<file path="src/rtl/adder_arbiter.sv">
// Round-robin arbiter sharing one registered adder between NUM_REQ requesters.
// Optional build macro ADDER_ARB_SAT_EN: saturate the sum to WIDTH bits and add sat_flag.
module adder_arbiter #(
  parameter int NUM_REQ = 4,
  parameter int WIDTH   = 8,
  parameter int ID_W    = 2
) (
  input  logic                     clk,
  input  logic                     reset,
  input  logic [NUM_REQ-1:0]       req_valid,
  input  logic [NUM_REQ*WIDTH-1:0] req_a,
  input  logic [NUM_REQ*WIDTH-1:0] req_b,
  output logic [NUM_REQ-1:0]       req_ready,
  output logic                     resp_valid,
  output logic [WIDTH:0]           resp_sum,
  output logic [ID_W-1:0]          resp_id,
  input  logic                     resp_ready,
  output logic                     busy
`ifdef ADDER_ARB_SAT_EN
  ,
  output logic                     sat_flag
`endif
);

  typedef enum logic [1:0] {IDLE, ADD, RESP} state_t;

  state_t              state, state_nxt;
  logic [ID_W-1:0]     rr_ptr, op_id, gnt_id;
  logic [WIDTH-1:0]    op_a, op_b, a_sel, b_sel;
  logic [NUM_REQ-1:0]  hi;
  logic                any_req;
  logic [WIDTH:0]      sum_full;

  // Requesters at or above rr_ptr take priority; otherwise wrap to the lowest index.
  for (genvar i = 0; i < NUM_REQ; i++) begin : g_lane
    assign hi[i] = req_valid[i] && (ID_W'(i) >= rr_ptr);
  end

  always_comb begin
    any_req = |req_valid;
    gnt_id  = '0;
    a_sel   = '0;
    b_sel   = '0;
    for (int i = NUM_REQ - 1; i >= 0; i--)
      if (req_valid[i]) gnt_id = ID_W'(i);
    if (|hi)
      for (int i = NUM_REQ - 1; i >= 0; i--)
        if (hi[i]) gnt_id = ID_W'(i);
    for (int i = 0; i < NUM_REQ; i++)
      if (ID_W'(i) == gnt_id) begin
        a_sel = req_a[i*WIDTH +: WIDTH];
        b_sel = req_b[i*WIDTH +: WIDTH];
      end
  end

  always_ff @(posedge clk) begin
    if (reset) state <= IDLE;
    else       state <= state_nxt;
  end

  always_comb begin
    state_nxt = state;
    case (state)
      IDLE:    if (any_req) state_nxt = ADD;
      ADD:     state_nxt = RESP;
      RESP:    if (resp_ready) state_nxt = IDLE;
      default: state_nxt = IDLE;
    endcase
  end

  always_comb begin
    busy      = (state != IDLE);
    req_ready = '0;
    for (int i = 0; i < NUM_REQ; i++)
      req_ready[i] = (state == IDLE) && !reset && any_req && (ID_W'(i) == gnt_id);
  end

  assign sum_full = {1'b0, op_a} + {1'b0, op_b};

  always_ff @(posedge clk) begin
    if (reset) begin
      rr_ptr     <= '0;
      op_a       <= '0;
      op_b       <= '0;
      op_id      <= '0;
      resp_valid <= 1'b0;
      resp_sum   <= '0;
      resp_id    <= '0;
`ifdef ADDER_ARB_SAT_EN
      sat_flag   <= 1'b0;
`endif
    end else begin
      case (state)
        IDLE: if (any_req) begin
          op_a  <= a_sel;
          op_b  <= b_sel;
          op_id <= gnt_id;
        end
        ADD: begin
          resp_valid <= 1'b1;
          resp_id    <= op_id;
`ifdef ADDER_ARB_SAT_EN
          resp_sum   <= sum_full[WIDTH] ? {1'b0, {WIDTH{1'b1}}} : sum_full;
          sat_flag   <= sum_full[WIDTH];
`else
          resp_sum   <= sum_full;
`endif
        end
        RESP: if (resp_ready) begin
          resp_valid <= 1'b0;
          rr_ptr     <= (op_id == ID_W'(NUM_REQ - 1)) ? '0 : op_id + ID_W'(1);
        end
        default: ;
      endcase
    end
  end

endmodule
</file>
<file path="config.mk">
export PLATFORM = ihp-sg13g2
export DESIGN_NAME = adder_arbiter
export DESIGN_NICKNAME = d
export VERILOG_FILES = /design/src/rtl/adder_arbiter.sv
export SDC_FILE = /design/constraint.sdc
export NUM_CORES = 1
export LEC_CHECK = 0
export BUFFER_PORTS_ARGS = -buffer_cell sg13g2_buf_2
export CAP_MARGIN = 20
export CELL_PAD_IN_SITES_DETAIL_PLACEMENT = 1
export CELL_PAD_IN_SITES_GLOBAL_PLACEMENT = 1
export CORE_UTILIZATION = 35
export CTS_CLUSTER_SIZE = 8
export DETAILED_ROUTE_END_ITERATION = 16
export GPL_ROUTABILITY_DRIVEN = 0
export GPL_TIMING_DRIVEN = 0
export HOLD_SLACK_MARGIN = 0.03
export MAX_ROUTING_LAYER = Metal4
export PLACE_DENSITY = 0.84
export SYNTH_ARGS = -nofsm -noshare
export SYNTH_HDL_FRONTEND = slang
export SYNTH_SLANG_ARGS = --single-unit
</file>
<file path="constraint.sdc">
create_clock -name clk -period 1.45 [get_ports clk]
set_input_delay 0.29 -clock clk [delete_from_list [all_inputs] [get_ports clk]]
set_output_delay 0.29 -clock clk [all_outputs]
set_load 0.005 [all_outputs]
</file>
-- After elaboration in Yosys (flattened, before gate mapping)
Index checks and enable logic that the tools add are counted.
- input bits: 71
- word-level logic and storage cells: 64
- register bits after elaboration: 34
- order comparisons: 3
- add/sub/neg operators: 2
- muxes and demuxes: 23
- reductions and logical operators: 20
- equal/unequal tests: 8
- operator list (cell ; count):
    $mux 8 ; 8
    $mux 2 ; 12
    $add 8x8->9 ; 1
    $logic_and 1x1->1 ; 9
    $reduce_and 2->1 ; 4
    $reduce_or 4->1 ; 2
    $pmux 2 s3 ; 1
    $eq 2x2->1 const A ; 2
    $eq 2x2->1 const B ; 2
    $ge 1x2->1 const A ; 2
    $logic_not 2->1 ; 2
    $ne 2x2->1 const B ; 2
    $reduce_bool 2->1 ; 2
    $add 2x1->2 const B ; 1
    $eq 1x2->1 const A ; 1
    $eq 2x1->1 const B ; 1
    $ge 2x2->1 const A ; 1
    $pmux 1 s2 ; 1
    $logic_not 1->1 ; 1
    $mux 1 ; 1

-- Logic depth before layout (Yosys ltp)
Gate-level depths: netlist of the first run.
- depth in word-level cells: 14
- gate-level depth with buffers: 8

-- Worst setup path before layout of the first run
Ideal clock, no wire load.
- kind: flip-flop to flip-flop
- from: register op_a[0]
- to: register resp_sum[7]
- stages on the path, launching flop included: 7
- clock period less this slack: 1332 ps
- required time: 1312 ps
- arrival: 1194 ps
- buffers on the path: 0
- slack: 118 ps
- cell sequence: dfrbpq_1 > a22oi_1 > o21ai_1 > a21oi_1 > a221oi_1 > mux2_1 > a221oi_1
- cells in the longest elaborated chain, start to end: 1
- ends and longest elaborated chain (element ; line ; source):
    start, declared ; 29 ; logic [WIDTH-1:0] op_a, op_b, a_sel, b_sel;
    start signal, assigned ; 95 ; op_a <= a_sel;
    $add 8x8->9 ; 78 ; assign sum_full = {1'b0, op_a} + {1'b0, op_b};
    end signal, assigned ; 106 ; resp_sum <= sum_full;
    end, declared ; 15 ; output logic [WIDTH:0] resp_sum,
Every way passes these cells.
A chain may end at the register's enable or synchronous reset.

-- Final worst setup path of the first run
- from: register rr_ptr[0]
- to: register op_a[2]
- cells in the longest elaborated chain, start to end: 11
- ends and longest elaborated chain (element ; line ; source):
    start, declared ; 28 ; logic [ID_W-1:0] rr_ptr, op_id, gnt_id;
    start signal, assigned ; 111 ; rr_ptr <= (op_id == ID_W'(NUM_REQ - 1)) ? '0 : op_id + ID_W'(1);
    $ge 2x2->1 ; 36 ; assign hi[i] = req_valid[i] && (ID_W'(i) >= rr_ptr);
    $logic_and 1x1->1 ; 36 ;
    $mux 2 (3 in a row) ; 48 ; if (hi[i]) gnt_id = ID_W'(i);
    $mux 2 (*) ; 46 ; if (|hi)
    $logic_not 2->1 ; 50 ; if (ID_W'(i) == gnt_id) begin
    $mux 8 (3 in a row) ; 50 ;
    $mux 8 (*) ; 50 ;
Every way passes the cells marked *; elsewhere a longest branch is shown, timed or not.

==> results.py, run 1 <==
metrics = {
    "status": {
        "status": "finished, violations left",
        "violations": "setup timing",
    },
    "power": {
        "p_leak_uw": 0.314,
        "power.density_nw_per_um2": 433,
        "ir_drop_v": 0.00364,
    },
    "sta": {
        "fanout_violations": 0,
        "slew_violations": 0,
        "finalClockSkew_ns": 0.00541,
        "rsz0062_at_grt": "yes",
        "setup_slack_ns": -0.0943,
        "period_share": 1.07,
        "slew_headroom": 0.894,
        "tns_ns": -0.557,
        "setup_viol": 13,
        "finalCriticalPeriod_ns": 1.54,
        "max_slew.worst_pin.slew_ns": 0.267,
        "fmax_mhz": 648,
        "finalHoldViolCount": 0,
    },
    "worst_setup_path": {
        "path_cells": "inv_4, a221oi_1, o21ai_1, buf_2, buf_8, buf_16, buf_16, buf_2, buf_16, mux2_1, nand2_2, a221oi_1",
        "crit_end": "op_a[2]",
        "rrSetupSlack_ns": -0.09,
        "critPathLaunch": "rr_ptr[0]",
        "cpMaxStageDelayCell": "dfrbpq_2",
        "end_kind": "flop",
        "r2r_cells": 12,
        "r2r_start": "rr_ptr[0]",
        "cp_common_cell": "buf_16",
        "regToRegEndpoint": "op_a[2]",
        "slowest_delay_ns": 0.23,
        "path_class": "flop to flop",
        "start_kind": "flop",
        "path_max_fanout": 4,
        "critPathRequiredTime_ns": 1.52,
        "cp.arrival_ns": 1.62,
    },
    "die": {
        "core_area_sq_um": 11300,
        "die_area_sq_um": 20300,
        "n_tap_cell": 0,
        "io_pins": 88,
        "initial_core_util": 0.357,
        "die_h_um": 143,
        "rows": 28,
        "die_w_um": 143,
    },
    "routing": {
        "routed_wirelength_mm": 13.1,
        "viasPerCell": 5.82,
        "wl_per_cell_um": 28.5,
        "drt_iter0_drc": 246,
        "ant_nets": 0,
        "drt-pass1-iter-count": 4,
        "dr_total_vias": 2671,
        "drc": 0,
    },
    "clock_tree": {
        "clock-sinks": 34,
        "cts_buffers": 9,
        "htreeDepth": 3,
        "clk_latency_ns": 0.23,
        "clockBufferDepth": 2,
        "cts_tree": "done",
        "cts_root_buffer": "buf_4",
        "clk_pin_slew_ns": 0.04,
    },
    "finish": {
        "final_common_cell": "buf_2",
        "fin_cells": 459,
        "antenna_cells": 0,
        "area_growth_pct": 49.0,
        "nNetsFinal": 526,
        "drive_gt1_frac": 0.279,
        "layout_common_cells": "buf_2 (90), buf_1 (56), a221oi_1 (37)",
    },
    "job": {
        "max_cap_violations": 0,
    },
    "synthesis": {
        "ys_warn_count": 1,
        "synth.distinct_cells": 26,
        "synthesis.area_sq_um": 4050,
        "synth.avg_cell_area_sq_um": 15.0,
        "ys_seq_area_frac": 0.412,
        "synthCells": 269,
        "synth_seq_cells": 34,
    },
    "global_routing": {
        "grt_pass1_wl_mm": 18.3,
        "grt_max_degree": 9,
        "antenna_found_initial": 0,
        "grt_use_total": 0.116,
        "grt_pass1_vias": 2662,
        "globalRoute.totalOverflow": 0,
    },
    "worst_hold_path": {
        "hold_path_class": "input port to flop",
    },
    "place": {
        "dp.cells": 403,
        "dp_slack_ns": -0.473,
        "io_buffers": 86,
        "post-dp-hpwl_mm": 9.35,
    },
}
[routing by layer]
metal	global-route usage	vias up	wire [um]
Metal4	0	0	703
Metal2	0.226	1235	7210
Metal1	-	1341	-
Metal5	-	-	0
Metal3	0.120	95	5150
[per-stage QoR]
step,util,power (uW),area [sq um],hold WS (ns)
after detailed placement,0.457,2000,5170,0.291
after floorplan,-,1780,4290,0.281
after global routing,0.532,2750,6030,0.293
final,0.532,2610,6030,0.293
after CTS,0.499,2530,5660,0.279
after global placement,0.447,1960,5070,0.285
[critical path: cells and delay by family (launching register included)]
family | cells | cell delay, ns
buffers and inverters | 7 | 0.52
flip-flops | 1 | 0.23
multiplexers | 1 | 0.14
AO/OA/AOI/OAI | 3 | 0.44
AND/OR/NAND/NOR | 1 | 0.06
[registers in the layout (all words and copies together) (netlist names)]
| register | flops |
|---|---|
| op_a | 8 |
| op_b | 8 |
| op_id | 2 |
| resp_id | 2 |
| resp_sum | 9 |
| resp_valid | 1 |
| rr_ptr | 2 |
| state | 2 |
[how the worst min path moves through the flow]
| stage | from | endpoint | slack, ns | cells after the start |
|---|---|---|---|---|
| after floorplan | resp_sum[1] | resp_sum[1] | 0.28 | 2 |
| after global placement | resp_sum[3] | resp_sum[3] | 0.28 | 2 |
| after detailed placement | resp_sum[1] | resp_sum[1] | 0.29 | 2 |
| after CTS | resp_ready | state[1] | 0.28 | 3 |
| after global routing | resp_ready | state[1] | 0.29 | 3 |
| final | resp_ready | state[1] | 0.29 | 3 |
[logic make-up (layout without fill, tap and decap cells)]
logic type	Yosys count	after routing	synth area share
AOI/OAI and AO/OA	70	70	0.213
and+or+nand+nor	98	98	0.199
other	1	34	0.00179
DFF	34	34	0.412
xor gates and xnor gates	11	11	0.0395
buffers and inverters	38	195	0.0592
muxes	17	17	0.0762
[cell type report]
| type | count | area, sq um |
|---|---|---|
| flip-flops and latches | 34 | 1670 |
| repair buffers | 145 | 1460 |
| clock inverters | 6 | 32.7 |
| inverters | 22 | 125 |
| plain buffers | 13 | 174 |
| fillers | 835 | 5300 |
| clock buffers | 9 | 131 |
| tie cells | 34 | 247 |
| multi-input cells | 196 | 2180 |
[power breakdown]
group          internal, uW  switching (uW)  total, uW
combinational           342             323        665
clock                   240             240        480
sequential             1400            65.6       1470
[repair_timing]
item                       in CTS  in global routing
gates resized for setup        35                 21
setup endpoints to repair      19                 18
pin swaps                      12                 22
setup buffers                  18                 26
hold buffers                    0                  0
[synth_stat cells]
library cell	instances	area [sq um]
tiehi	1	7.26
and3_1	1	12.7
nor3_1	6	54.4
and2_1	7	63.5
nand2_1	34	247
nand3_1	10	90.7
o21ai_1	8	72.6
a22oi_1	3	32.5
nand4_1	1	10.9
dfrbpq_1	34	1670
nor2b_1	3	27.2
a21o_1	5	63.5
nand2b_1	3	27.2
xor2_1	5	72.6
buf_1	14	102
a221oi_1	37	537
inv_1	22	120
a21oi_1	17	154
mux2_1	17	308
or2_1	5	45.4
xnor2_1	6	87.1
nand3b_1	2	25.4
or3_1	1	12.7
and4_1	1	14.5
buf_2	2	18.1
nor2_1	24	174
(Power assumes the default switching activity.)
==> inputs of run 2 (changes only) <==
--- a/config.mk
+++ b/config.mk
@@ -5,6 +5,7 @@
 export SDC_FILE = /design/constraint.sdc
 export NUM_CORES = 1
 export LEC_CHECK = 0
+export ABC_AREA = 1
 export BUFFER_PORTS_ARGS = -buffer_cell sg13g2_buf_2
 export CAP_MARGIN = 20
 export CELL_PAD_IN_SITES_DETAIL_PLACEMENT = 1
@@ -16,7 +17,8 @@
 export GPL_TIMING_DRIVEN = 0
 export HOLD_SLACK_MARGIN = 0.03
 export MAX_ROUTING_LAYER = Metal4
-export PLACE_DENSITY = 0.84
+export PLACE_DENSITY = 0.85
 export SYNTH_ARGS = -nofsm -noshare
 export SYNTH_HDL_FRONTEND = slang
 export SYNTH_SLANG_ARGS = --single-unit
+export TNS_END_PERCENT = 5
==> results.py, run 2 <==
metrics = {
    "status": {
        "status": "finished, violations left",
        "violations": "setup timing",
    },
    "worst_setup_path": {
        "path_cells": "nor3_2, nor4_2, buf_1, nand2_2, buf_8, buf_16, nor2b_2, buf_2",
        "end_kind": "primary output",
        "cpMaxStageDelayCell": "dfrbpq_2",
        "path_class": "flop to primary output",
        "cp.arrival_ns": 1.23,
        "crit_buf_inv": 4,
        "slowest_delay_ns": 0.22,
        "r2r_cells": 13,
        "r2r_start": "rr_ptr[1]",
        "path_max_fanout": 4,
        "critPathTopFamily": "simple AND/OR/NAND/NOR gates",
        "start_kind": "flop",
        "regToRegEndpoint": "op_b[6]",
        "critPathRequiredTime_ns": 1.16,
        "rrSetupSlack_ns": 0.02,
    },
    "sta": {
        "setup_viol": 3,
        "finalHoldViolCount": 0,
        "rsz0062_at_grt": "yes",
        "setup_slack_ns": -0.0664,
        "fin_hold_ws_ns": 0.210,
        "slew_violations": 0,
        "finalClockSkew_ns": 0.00339,
        "finalCriticalPeriod_ns": 1.52,
        "fmax_mhz": 659,
        "period_share": 1.05,
        "slew_headroom": 0.906,
        "tns_ns": -0.0961,
        "max_slew.worst_pin.slew_ns": 0.236,
        "fanout_violations": 0,
    },
    "clock_tree": {
        "clk_pin_slew_ns": 0.04,
        "clockBufferDepth": 2,
        "htreeDepth": 3,
        "cts_root_buffer": "buf_4",
        "clock-sinks": 34,
        "cts_tree": "done",
        "hold_buffers": 0,
        "clk_latency_ns": 0.22,
        "cts_buffers": 9,
    },
    "global_routing": {
        "grt_pass1_wl_mm": 18.2,
        "grt_max_degree": 9,
        "grt_use_total": 0.114,
        "grt_pass1_vias": 2713,
        "globalRoute.totalOverflow": 0,
        "antenna_found_initial": 0,
    },
    "synthesis": {
        "yosys.area.top_type": "dfrbpq_1",
        "synth.distinct_cells": 25,
        "synthesis.area_sq_um": 4010,
        "synth.avg_cell_area_sq_um": 13.8,
        "synth_ff_type": "dfrbpq_1",
        "ys_warn_count": 1,
        "synth_commonest_cells": "nor2b_1 (53), o21ai_1 (47), dfrbpq_1 (34), inv_1 (29), nor2_1 (23)",
        "synthCells": 291,
        "synth_area_leaders": "dfrbpq_1 (42%), nor2b_1 (12%), o21ai_1 (11%), nand2_2 (4.3%), nor4_1 (4.3%)",
        "synth_seq_cells": 34,
        "netlist.area_leader.share": 0.415,
        "yosysMostFrequentCell": "nor2b_1",
        "ys_seq_area_frac": 0.415,
    },
    "die": {
        "io_pins": 88,
        "core_area_sq_um": 10900,
        "initial_core_util": 0.369,
        "die_w_um": 142,
        "n_tap_cell": 0,
        "rows": 27,
        "die_h_um": 142,
        "die_area_sq_um": 20200,
    },
    "finish": {
        "area_growth_pct": 44.5,
        "layout_common_cells": "buf_2 (94), o21ai_1 (47), nor2b_1 (45)",
        "nNetsFinal": 531,
        "fin_area_sq_um": 5800,
        "drive_gt1_frac": 0.349,
        "nFillCells": 812,
        "antenna_cells": 0,
        "largest_reg_flops": 9,
        "regMostFlops": "resp_sum",
        "largestRegisters": "resp_sum (9), op_a (8), op_b (8)",
        "final_common_cell": "buf_2",
    },
    "worst_hold_path": {
        "min_to": "resp_sum[8]",
        "hold_path_class": "input port to flop",
        "hold_path_depth": 2,
        "min-delay-start": "reset",
    },
    "place": {
        "post-dp-hpwl_mm": 9.11,
        "dp_slack_ns": -0.217,
        "placed_cell_area_sq_um": 5130,
        "io_buffers": 87,
    },
    "routing": {
        "wl_metal4_um": 243,
        "ant_nets": 0,
        "routed_wirelength_mm": 12.0,
        "viasPerCell": 5.40,
        "drc": 0,
        "dr_total_vias": 2504,
        "metal3_length_mm": 5.04,
        "wl_per_cell_um": 25.8,
        "drt-pass1-iter-count": 4,
        "drt_iter0_drc": 125,
        "metal2_length_mm": 6.68,
    },
    "job": {
        "max_cap_violations": 0,
    },
    "power": {
        "p_leak_uw": 0.297,
        "power.density_nw_per_um2": 451,
        "ir_drop_v": 0.00294,
    },
}
-- run 2: changes by cell type after synthesis, sizes merged, moves of 7 or more --
cell / change
nand3: -7
mux2: -17
o21ai: +39
nor2b: +50
nor4: +17
inv: +8
a221oi: -37
-- run 2: repair_timing --
item,4_1_cts,5_1_grt
pin swaps,4,14
setup buffers,24,6
setup endpoints to repair,15,19
resized for setup,25,32
-- run 2: final cells by class --
cell class	count	area, sq um	share of cell area
multi-input cells	212	2180	0.375
flip-flops and latches	34	1670	0.288
repair buffers	127	1240	0.214
tie cells	34	247	0.0426
inverters	30	165	0.0285
plain buffers	12	138	0.0238
clock buffers	9	131	0.0225
clock inverters	6	32.7	0.00563
-- run 2: power breakdown --
part	internal, uW	total (uW)	switching, uW
combinational	329	667	338
sequential	1420	1480	60.1
clock	239	470	230
-- run 2: logic make-up after synthesis --
kind of cell | count (synthesis) | synth area share
flops | 34 | 0.415
other cells | 1 | 0.00181
xor+xnor | 13 | 0.0470
simple gates | 132 | 0.300
buf+inv | 44 | 0.0791
compound gates | 67 | 0.156
-- run 2: per-layer routing --
| metal | vias up | track usage | share of wire |
|---|---|---|---|
| Metal5 | - | - | 0 |
| Metal4 | 0 | 0.00346 | 0.020 |
| Metal3 | 53 | 0.124 | 0.42 |
| Metal2 | 1164 | 0.212 | 0.56 |
| Metal1 | 1287 | - | - |
-- run 2: metrics by stage --
| stage | instances | util | total power (uW) |
|---|---|---|---|
| finish | 464 | 0.533 | 2610 |
| global route | 464 | 0.533 | 2750 |
| CTS | 461 | 0.513 | 2580 |
| detailed placement | 424 | 0.472 | 2060 |
| global placement | 411 | 0.463 | 2010 |
| floorplan | 324 | - | 1830 |
-- run 2: how the worst max path moves through the flow --
stage	end	cells past startpoint	startpoint	slack [ns]
2_1_floorplan	req_ready[3]	7	req_valid[0]	0.24
3_3_place_gp	req_ready[2]	8	req_valid[0]	-0.04
3_5_place_dp	op_a[0]	11	req_valid[1]	-0.22
4_1_cts	req_ready[2]	8	rr_ptr[1]	-0.04
5_1_grt	req_ready[2]	9	rr_ptr[1]	-0.16
6_report	req_ready[2]	8	rr_ptr[1]	-0.07
-- run 2: worst reg2reg max path: cells and delay by family (launching register included) --
kind	cells	stage delay (ns)
buffers and inverters	7	0.57
DFF	1	0.22
and+or+nand+nor	6	0.53
